File: src/rtl/hubris_pkg.sv
// ============================================================================
// Module : hubris_pkg
// Brief  : Shared write-width constants, response tag type and flush helper.
// Rev    : 1.0  initial release
// ============================================================================
`default_nettype none

package hubris_pkg;

  localparam logic [3:0] c_WIDTH_BYTE = 4'd1;
  localparam logic [3:0] c_WIDTH_HALF = 4'd2;
  localparam logic [3:0] c_WIDTH_WORD = 4'd4;

  typedef struct packed {
    logic valid;
    logic is_inst;
  } arb_tag_t;

  // An inst flush kills the tag's response but keeps its slot in the pipe.
  function automatic arb_tag_t flush_tag(input arb_tag_t tag, input logic flush_inst);
    flush_tag = tag;
    if (flush_inst && tag.is_inst) flush_tag.valid = 1'b0;
  endfunction

endpackage

`default_nettype wire

File: src/rtl/arb_tag_pipe.sv
// ============================================================================
// Module : arb_tag_pipe
// Brief  : DEPTH-stage shift register of response tags with inst flush.
// Rev    : 1.0  initial release
// ============================================================================
`default_nettype none

module arb_tag_pipe
  import hubris_pkg::*;
#(
  parameter int DEPTH = 1
) (
  input  logic     clk,
  input  logic     reset,
  input  logic     flush_inst,
  input  arb_tag_t in_tag,
  output arb_tag_t out_tag
);

  arb_tag_t r_stage [DEPTH];

  always_ff @(posedge clk or negedge reset) begin
    if (!reset) begin
      for (int i = 0; i < DEPTH; i++) r_stage[i] <= '0;
    end else begin
      r_stage[0] <= flush_tag(in_tag, flush_inst);
      for (int i = 1; i < DEPTH; i++) r_stage[i] <= flush_tag(r_stage[i-1], flush_inst);
    end
  end

  // The exiting tag is still in flight this cycle, so a flush suppresses it too.
  assign out_tag = flush_tag(r_stage[DEPTH-1], flush_inst);

endmodule

`default_nettype wire

File: src/rtl/mem_port_arbiter.sv
// ============================================================================
// Module : mem_port_arbiter
// Brief  : Inst/data arbiter onto one shared memory port, data-first priority.
//          Define ARB_STARVE_GUARD_EN to enable the inst starvation guard.
// Rev    : 1.0  initial release
// ============================================================================
`default_nettype none

module mem_port_arbiter
  import hubris_pkg::*;
#(
  parameter int WORD_WIDTH_IN_BIT = 32,
  parameter int MEM_LATENCY       = 1,
  parameter int STARVE_LIMIT      = 4
) (
  input  logic                         clk,
  input  logic                         reset,
  input  logic                         inst_req_valid,
  output logic                         inst_req_ready,
  input  logic [WORD_WIDTH_IN_BIT-1:0] inst_addr,
  input  logic                         inst_flush,
  output logic                         inst_resp_valid,
  output logic [WORD_WIDTH_IN_BIT-1:0] inst_resp_data,
  input  logic                         data_req_valid,
  output logic                         data_req_ready,
  input  logic [WORD_WIDTH_IN_BIT-1:0] data_addr,
  input  logic                         data_write_en,
  input  logic [3:0]                   data_write_width,
  input  logic [WORD_WIDTH_IN_BIT-1:0] data_write_data,
  output logic                         data_resp_valid,
  output logic [WORD_WIDTH_IN_BIT-1:0] data_resp_data,
  output logic                         mem_req_valid,
  output logic [WORD_WIDTH_IN_BIT-1:0] mem_addr,
  output logic                         mem_write_en,
  output logic [3:0]                   mem_write_width,
  output logic [WORD_WIDTH_IN_BIT-1:0] mem_write_data,
  input  logic [WORD_WIDTH_IN_BIT-1:0] mem_read_data
);

  logic     w_grant_inst;
  logic     w_grant_data;
  logic     w_starve_win;
  arb_tag_t w_in_tag;
  arb_tag_t w_out_tag;

`ifdef ARB_STARVE_GUARD_EN
  logic [3:0] r_starve_cnt;

  assign w_starve_win = (r_starve_cnt >= 4'(STARVE_LIMIT));

  always_ff @(posedge clk or negedge reset) begin
    if (!reset) begin
      r_starve_cnt <= 4'd0;
    end else if (w_grant_inst) begin
      r_starve_cnt <= 4'd0;
    end else if (inst_req_valid && r_starve_cnt != 4'hF) begin
      r_starve_cnt <= r_starve_cnt + 4'd1;
    end
  end
`else
  assign w_starve_win = 1'b0;
`endif

  // Ready is gated by reset so nothing is accepted while reset is asserted.
  assign w_grant_data   = reset && data_req_valid && !(inst_req_valid && w_starve_win);
  assign w_grant_inst   = reset && inst_req_valid && !w_grant_data;
  assign data_req_ready = w_grant_data;
  assign inst_req_ready = w_grant_inst;

  always_comb begin
    mem_req_valid   = w_grant_inst || w_grant_data;
    mem_addr        = '0;
    mem_write_en    = 1'b0;
    mem_write_width = 4'd0;
    mem_write_data  = '0;
    if (w_grant_data) begin
      mem_addr        = data_addr;
      mem_write_en    = data_write_en;
      mem_write_width = data_write_width;
      mem_write_data  = data_write_data;
    end else if (w_grant_inst) begin
      mem_addr        = inst_addr;
      mem_write_width = c_WIDTH_WORD;
    end
  end

  assign w_in_tag.valid   = w_grant_inst || (w_grant_data && !data_write_en);
  assign w_in_tag.is_inst = w_grant_inst;

  arb_tag_pipe #(
    .DEPTH (MEM_LATENCY)
  ) u_tag_pipe (
    .clk        (clk),
    .reset      (reset),
    .flush_inst (inst_flush),
    .in_tag     (w_in_tag),
    .out_tag    (w_out_tag)
  );

  assign inst_resp_valid = w_out_tag.valid &&  w_out_tag.is_inst;
  assign data_resp_valid = w_out_tag.valid && !w_out_tag.is_inst;
  assign inst_resp_data  = mem_read_data;
  assign data_resp_data  = mem_read_data;

endmodule

`default_nettype wire

File: config.mk
export PLATFORM = ihp-sg13g2
export DESIGN_NAME = mem_port_arbiter
export DESIGN_NICKNAME = d
export VERILOG_FILES = /design/src/rtl/hubris_pkg.sv /design/src/rtl/arb_tag_pipe.sv /design/src/rtl/mem_port_arbiter.sv
export SDC_FILE = /design/constraint.sdc
export NUM_CORES = 1
export LEC_CHECK = 0
export BUFFER_PORTS_ARGS = -buffer_cell sg13g2_buf_2
export CORE_ASPECT_RATIO = 0.8
export CORE_MARGIN = 17
export CORE_UTILIZATION = 26
export CTS_BUF_LIST = sg13g2_buf_2
export CTS_CLUSTER_DIAMETER = 30
export CTS_CLUSTER_SIZE = 5
export DETAILED_ROUTE_END_ITERATION = 6
export GPL_ROUTABILITY_DRIVEN = 0
export PLACE_DENSITY = 0.78
export SLEW_MARGIN = 20
export SYNTH_ARGS = -nofsm -noshare
export SYNTH_HDL_FRONTEND = slang
export SYNTH_SLANG_ARGS = --single-unit
File: constraint.sdc
create_clock -name clk -period 0.8 [get_ports clk]
set_input_delay 0.08 -clock clk [delete_from_list [all_inputs] [get_ports clk]]
set_output_delay 0.08 -clock clk [all_outputs]
set_load 0.01 [all_outputs]
==> results of run 1 <==
==> routing by layer <==
layer | track usage (%) | vias up
Metal2 | 20.04 | 796
Metal5 | 0 | -
Metal3 | 10.67 | 32
Metal4 | 0.2900 | 0
Metal1 | - | 952
==> cells in the final DEF (no fill, tap or decap), types with 2 or more instances in the layout <==
cell type and n:
buf_8 8, inv_1 2, buf_4 6, nand2b_1 32
buf_1 17, o21ai_1 34, dfrbpq_1 2, buf_2 188
and2_1 37, nand3_1 32
==> path summary, 6_finish.rpt <==
path / from / to / slack, ps / cells past startpoint
worst min-delay path: data_write_en / u_tag_pipe.r_stage[1] / 150 / 3
min in group asynchronous: reset / u_tag_pipe.r_stage[1] / 270 / 2
worst max-delay path: reset / mem_write_data[4] / 60 / 6
max in group asynchronous: reset / u_tag_pipe.out_tag[0] / 510 / 2
==> metrics by stage <==
stage                     cells  power [mW]  worst slack [ps]
after global placement      363      0.7608             35.28
final                       366      0.8921             57.28
after global routing        366      0.9564            0.6273
after floorplan             230      0.5404             178.3
after CTS                   366      0.8891             8.303
after detailed placement    363      0.7727             12.09
==> worst min-delay path, delay by kind of cell <==
kind / cells / cell delay [ps]
AND/OR/NAND/NOR: 1 / 70
buffers and inverters: 1 / 60
AO/OA/AOI/OAI: 1 / 40
==> logic make-up (layout without fill, tap and decap cells) <==
family | after synthesis | in the layout
AO/OA/AOI/OAI | 34 | 34
flip-flops | 2 | 2
multiplexers | 1 | 1
AND/OR/NAND/NOR | 108 | 108
buffers and inverters | 85 | 221
==> power groups by stage <==
stage / registers, mW / clock network (mW) / logic (mW)
final: 0.142 / 0.116 / 0.634
after global routing: 0.142 / 0.124 / 0.690
after CTS: 0.142 / 0.114 / 0.633
after detailed placement: 0.143 / 0 / 0.630
after global placement: 0.143 / 0 / 0.618
after floorplan: 0.143 / 0 / 0.398
==> state kept, by name, summed over array words and instances (netlist names) <==
signal / cells
u_tag_pipe.out_tag: 1
u_tag_pipe.r_stage: 1
==> layout make-up <==
class                      instances  area share, %
timing repair buffer             216          58.87
sequential                         2          2.776
inverter                           2         0.3085
clock buffer                       3         0.7712
multi-input combinational        143          37.28
==> what timing repair did <==
action	4_1_cts	5_1_grt
endpoints found under the setup margin	0	18
resized for setup	0	6
endpoints found under the hold margin	0	0
==> results.sh, run 1 <==
export IMPL_outcome="complete, no violations"
export IMPL_drv_fanout=0
export IMPL_drive_gt1_share_pct=55.74
export IMPL_die_h_um=117.4
export IMPL_tritoncts="done"
export IMPL_cts_hold_buf=0
export IMPL_port_buffers=179
export IMPL_path_clk_slew_ps=30
export IMPL_max_stage_delay_ps=140
export IMPL_hold_viol_final=0
export IMPL_startpoint_type="primary input"
export IMPL_overflow=0
export IMPL_post_cts_setup_buffer_count=0
export IMPL_internal_power_mw=0.5817
export IMPL_synthXorXnorAreaFrac_pct=0
export IMPL_routed_wl_mm=9.466
export IMPL_fin_crit_sh_pct=92.84
export IMPL_cts_sinks=2
export IMPL_syn_num_nets=368
export IMPL_peakVddDrop_uv=6367
export IMPL_multi_input_area_um2=1315
export IMPL_wl_metal3_mm=3.699
export IMPL_setup_tns_ps=0
export IMPL_dpl_hpwl_mm=8.521
export IMPL_first_pass_iters=4
export IMPL_metal2_length_mm=5.668
export IMPL_yosys_warnings=1
export IMPL_yosys_area_share_simple_pct=43.70
export IMPL_cp_arrival_ps=660
export IMPL_p_seq_share_pct=15.9
export IMPL_grt_pass1_vias=1889
export IMPL_clkPwrFrac_pct=13.0
export IMPL_tightest_slew_ps=95.62
export IMPL_crit_buf_inv=4
export IMPL_p_comb_share_pct=71.1
export IMPL_worst_path_max_delay_cell="and2_2"
export IMPL_layout_nets=506
export IMPL_final_util_pct=42.88
export IMPL_drv_max_cap_violation_count=0
export IMPL_core_um2=8230
export IMPL_synthCells=230
export IMPL_crit_path_max_fanout=8
export IMPL_end_kind="primary output"
export IMPL_synthToLayoutAreaGrowth_pct=55.97
export IMPL_fmax_mhz=1346
export IMPL_setup_violations=0
export IMPL_antenna_found_initial=0
export IMPL_io_pins=276
export IMPL_netlist_top_cells_area="buf_1 22%, and2_1 15%, o21ai_1 14%, nand2b_1 13%, nand3_1 13%"
export IMPL_worstPathCellList="buf_2 -> and2_2 -> buf_8 -> buf_2 -> and2_1 -> buf_2"
export IMPL_filler_cell_count=572
export IMPL_slew_violations=0
export IMPL_synth_flop_cell="dfrbpq_1"
export IMPL_netlist_area_um2=2263
export IMPL_initial_core_util_pct=27.49
export IMPL_initialDrtViolationCount=63
export IMPL_die_area_um2=16240
export IMPL_cpMostUsedCell="buf_2"
export IMPL_ys_types=18
export IMPL_switching_power_mw=0.3100
export IMPL_yosysTopAreaCellShare_pct=22.13
export IMPL_n_antenna_cell=0
export IMPL_synth_compound_area_share_pct=13.63
export IMPL_crit_type="in2out"
export IMPL_grt_pass1_wl_mm=13.69
export IMPL_top_layer="Metal4"
export IMPL_die_w_um=138.3
export IMPL_whs_ps=150.9
export IMPL_post_dp_cell_area_um2=3476
export IMPL_vias=1780
export IMPL_dr_wl_metal4_um=98
export IMPL_rsz0062_at_grt="false"
export IMPL_routedWlPerCell_um=25.86
export IMPL_cts_path_max_buffers=2
export IMPL_ys_ff_latch=2
export IMPL_leakagePower_nw=316.1
export IMPL_max_slew_margin_rel_pct=96.19
export IMPL_gr_usage_all_layers_pct=7.423
export IMPL_fin_area_um2=3529
export IMPL_tap_cells=0
export IMPL_period_minus_slack_ps=742.7
export IMPL_required_ps=720
export IMPL_synth_comb_area_leader="simple AND/OR/NAND/NOR gates"
export IMPL_powerDensity_nw_per_um2=252.8
export IMPL_rows=21
export IMPL_postSynthAreaPerCell_um2=9.837
export IMPL_synth_seq_area_share_pct=4.330
export IMPL_route_detailed_drc=0
export IMPL_cts_buffers=3
export IMPL_synth_most_common_cell="buf_1"
export IMPL_synthMuxAreaShare_pct=0.8019
export IMPL_yosys_area_top_type="buf_1"
export IMPL_grt_max_degree=9
export IMPL_yosys_top_cells_count="69 x buf_1, 37 x and2_1, 34 x o21ai_1"
export IMPL_vias_per_cell=4.863
export IMPL_final_antenna_net_count=0
export IMPL_seq_area_um2=97.98
export IMPL_p_sw_share_pct=34.75
export IMPL_clockRootBuffer="buf_2"
export IMPL_crit_family="buffers and inverters"
export IMPL_hp_class="in2reg"
export IMPL_htreeDepth=1
No activity file was read; power rests on OpenSTA's default activity.
==> run 2: changes to the inputs <==
--- a/config.mk
+++ b/config.mk
@@ -8,13 +8,13 @@
 export BUFFER_PORTS_ARGS = -buffer_cell sg13g2_buf_2
 export CORE_ASPECT_RATIO = 0.8
 export CORE_MARGIN = 17
-export CORE_UTILIZATION = 26
+export CORE_UTILIZATION = 32
 export CTS_BUF_LIST = sg13g2_buf_2
 export CTS_CLUSTER_DIAMETER = 30
 export CTS_CLUSTER_SIZE = 5
 export DETAILED_ROUTE_END_ITERATION = 6
 export GPL_ROUTABILITY_DRIVEN = 0
-export PLACE_DENSITY = 0.78
+export PLACE_DENSITY = 0.9
 export SLEW_MARGIN = 20
 export SYNTH_ARGS = -nofsm -noshare
 export SYNTH_HDL_FRONTEND = slang
==> constraint.sdc (replaced) <==
create_clock -name clk -period 0.9 [get_ports clk]
set_input_delay 0.09 -clock clk [delete_from_list [all_inputs] [get_ports clk]]
set_output_delay 0.09 -clock clk [all_outputs]
set_load 0.01 [all_outputs]
==> results.sh, run 2 (synthesized netlist as in run 1, its figures left out) <==
export IMPL_outcome="complete, no violations"
export IMPL_grt_pass1_vias=1912
export IMPL_n_antenna_cell=0
export IMPL_htreeDepth=1
export IMPL_die_w_um=128.0
export IMPL_routedWlPerCell_um=25.28
export IMPL_crit_type="in2out"
export IMPL_cts_buffers=3
export IMPL_cts_sinks=2
export IMPL_gr_usage_all_layers_pct=8.440
export IMPL_dp_cells=366
export IMPL_period_minus_slack_ps=850.7
export IMPL_hold_viol_final=0
export IMPL_slew_violations=0
export IMPL_tritoncts="done"
export IMPL_startpoint_type="primary input"
export IMPL_die_area_um2=13980
export IMPL_fin_cells=369
export IMPL_leakagePower_nw=226.8
export IMPL_drv_max_cap_violation_count=0
export IMPL_drive_gt1_share_pct=52.57
export IMPL_drv_fanout=0
export IMPL_grt_pass1_wl_mm=13.50
export IMPL_dpl_hpwl_mm=8.401
export IMPL_overflow=0
export IMPL_vias=1818
export IMPL_powerDensity_nw_per_um2=222.9
export IMPL_routed_wl_mm=9.328
export IMPL_cts_hold_buf=0
export IMPL_vias_per_cell=4.927
export IMPL_synthToLayoutAreaGrowth_pct=53.65
export IMPL_post_cts_setup_buffer_count=0
export IMPL_layout_nets=509
export IMPL_fin_ws_ps=49.28
export IMPL_peakVddDrop_uv=3008
export IMPL_setup_violations=0
export IMPL_tightest_slew_ps=151.9
export IMPL_io_pins=276
export IMPL_fmax_mhz=1175
export IMPL_fin_area_um2=3476
export IMPL_post_dp_cell_area_um2=3411
export IMPL_ctsResizeCount=5
export IMPL_core_um2=6722
export IMPL_clockRootBuffer="buf_2"
export IMPL_initialDrtViolationCount=102
export IMPL_tap_cells=0
export IMPL_route_detailed_drc=0
export IMPL_max_slew_margin_rel_pct=93.94
export IMPL_end_kind="primary output"
export IMPL_required_ps=810
export IMPL_layout_commonest_cell="buf_2"
export IMPL_cp_arrival_ps=760
export IMPL_rsz0062_at_grt="false"
export IMPL_hp_class="in2reg"
export IMPL_die_h_um=109.2
export IMPL_rows=19
export IMPL_crit_path_max_fanout=8
export IMPL_path_clk_slew_ps=20
export IMPL_cts_path_max_buffers=2
export IMPL_first_pass_iters=4
export IMPL_antenna_found_initial=0
export IMPL_grt_max_degree=9
export IMPL_final_antenna_net_count=0
export IMPL_fin_crit_sh_pct=94.52
export IMPL_port_buffers=179
export IMPL_filler_cell_count=452
export IMPL_dpl_worst_slack_ps=-199.5
export IMPL_layout_common_cells="185 x buf_2, 37 x and2_1, 34 x o21ai_1"
export IMPL_initial_core_util_pct=33.66
==> run 2: cell types whose count changed in the layout (fill, tap and decap cells not counted) <==
cell   delta
buf_2     -3
buf_4     -5
buf_8     -2
buf_1    +13
==> run 2: layout make-up <==
type	instances	area (um2)	area share, %
sequential	2	97.98	2.818
timing repair buffer	219	2025	58.25
clock buffer	3	27.22	0.7829
inverter	2	10.89	0.3132
multi-input combinational	143	1315	37.84
==> run 2: metal layers <==
layer | global-route usage (%) | vias up | wire (um)
Metal4 | 0.2613 | 0 | 140
Metal5 | 0 | - | 0
Metal1 | - | 963 | -
Metal3 | 12.48 | 40 | 3819
Metal2 | 22.01 | 815 | 5368
==> run 2: worst max-delay path: stages <==
cell,delay (ps)
buf_4,70
buf_8,80
buf_8,80
buf_8,70
buf_8,70
nand2b_1,90
o21ai_1,100
buf_2,110
==> run 2: final timing paths <==
check	startpoint	endpoint	slack, ps	cells after the start
setup / recovery	data_req_valid	mem_addr[23]	50	8
hold / removal	data_write_en	u_tag_pipe.r_stage[1]	170	3
max in group asynchronous	reset	u_tag_pipe.out_tag[0]	590	2
min in group asynchronous	reset	u_tag_pipe.r_stage[1]	290	2
==> run 2: report_power, final <==
part | switching, mW | total (mW) | internal [mW]
logic | 0.235 | 0.549 | 0.313
registers | 0.000999 | 0.126 | 0.125
clock network | 0.0352 | 0.100 | 0.0647
==> run 2: through the flow <==
step / hold WS [ps] / total power [mW] / util, % / setup TNS (ps)
final: 167.9 / 0.7751 / 51.71 / 0
after global routing: 175.6 / 0.8315 / 51.71 / 0
after CTS: 165.1 / 0.7760 / 51.50 / 0
after detailed placement: 180.1 / 0.6685 / 50.74 / -897.1
after global placement: 180.1 / 0.6514 / 50.53 / 0
after floorplan: 187.0 / 0.4804 / - / 0
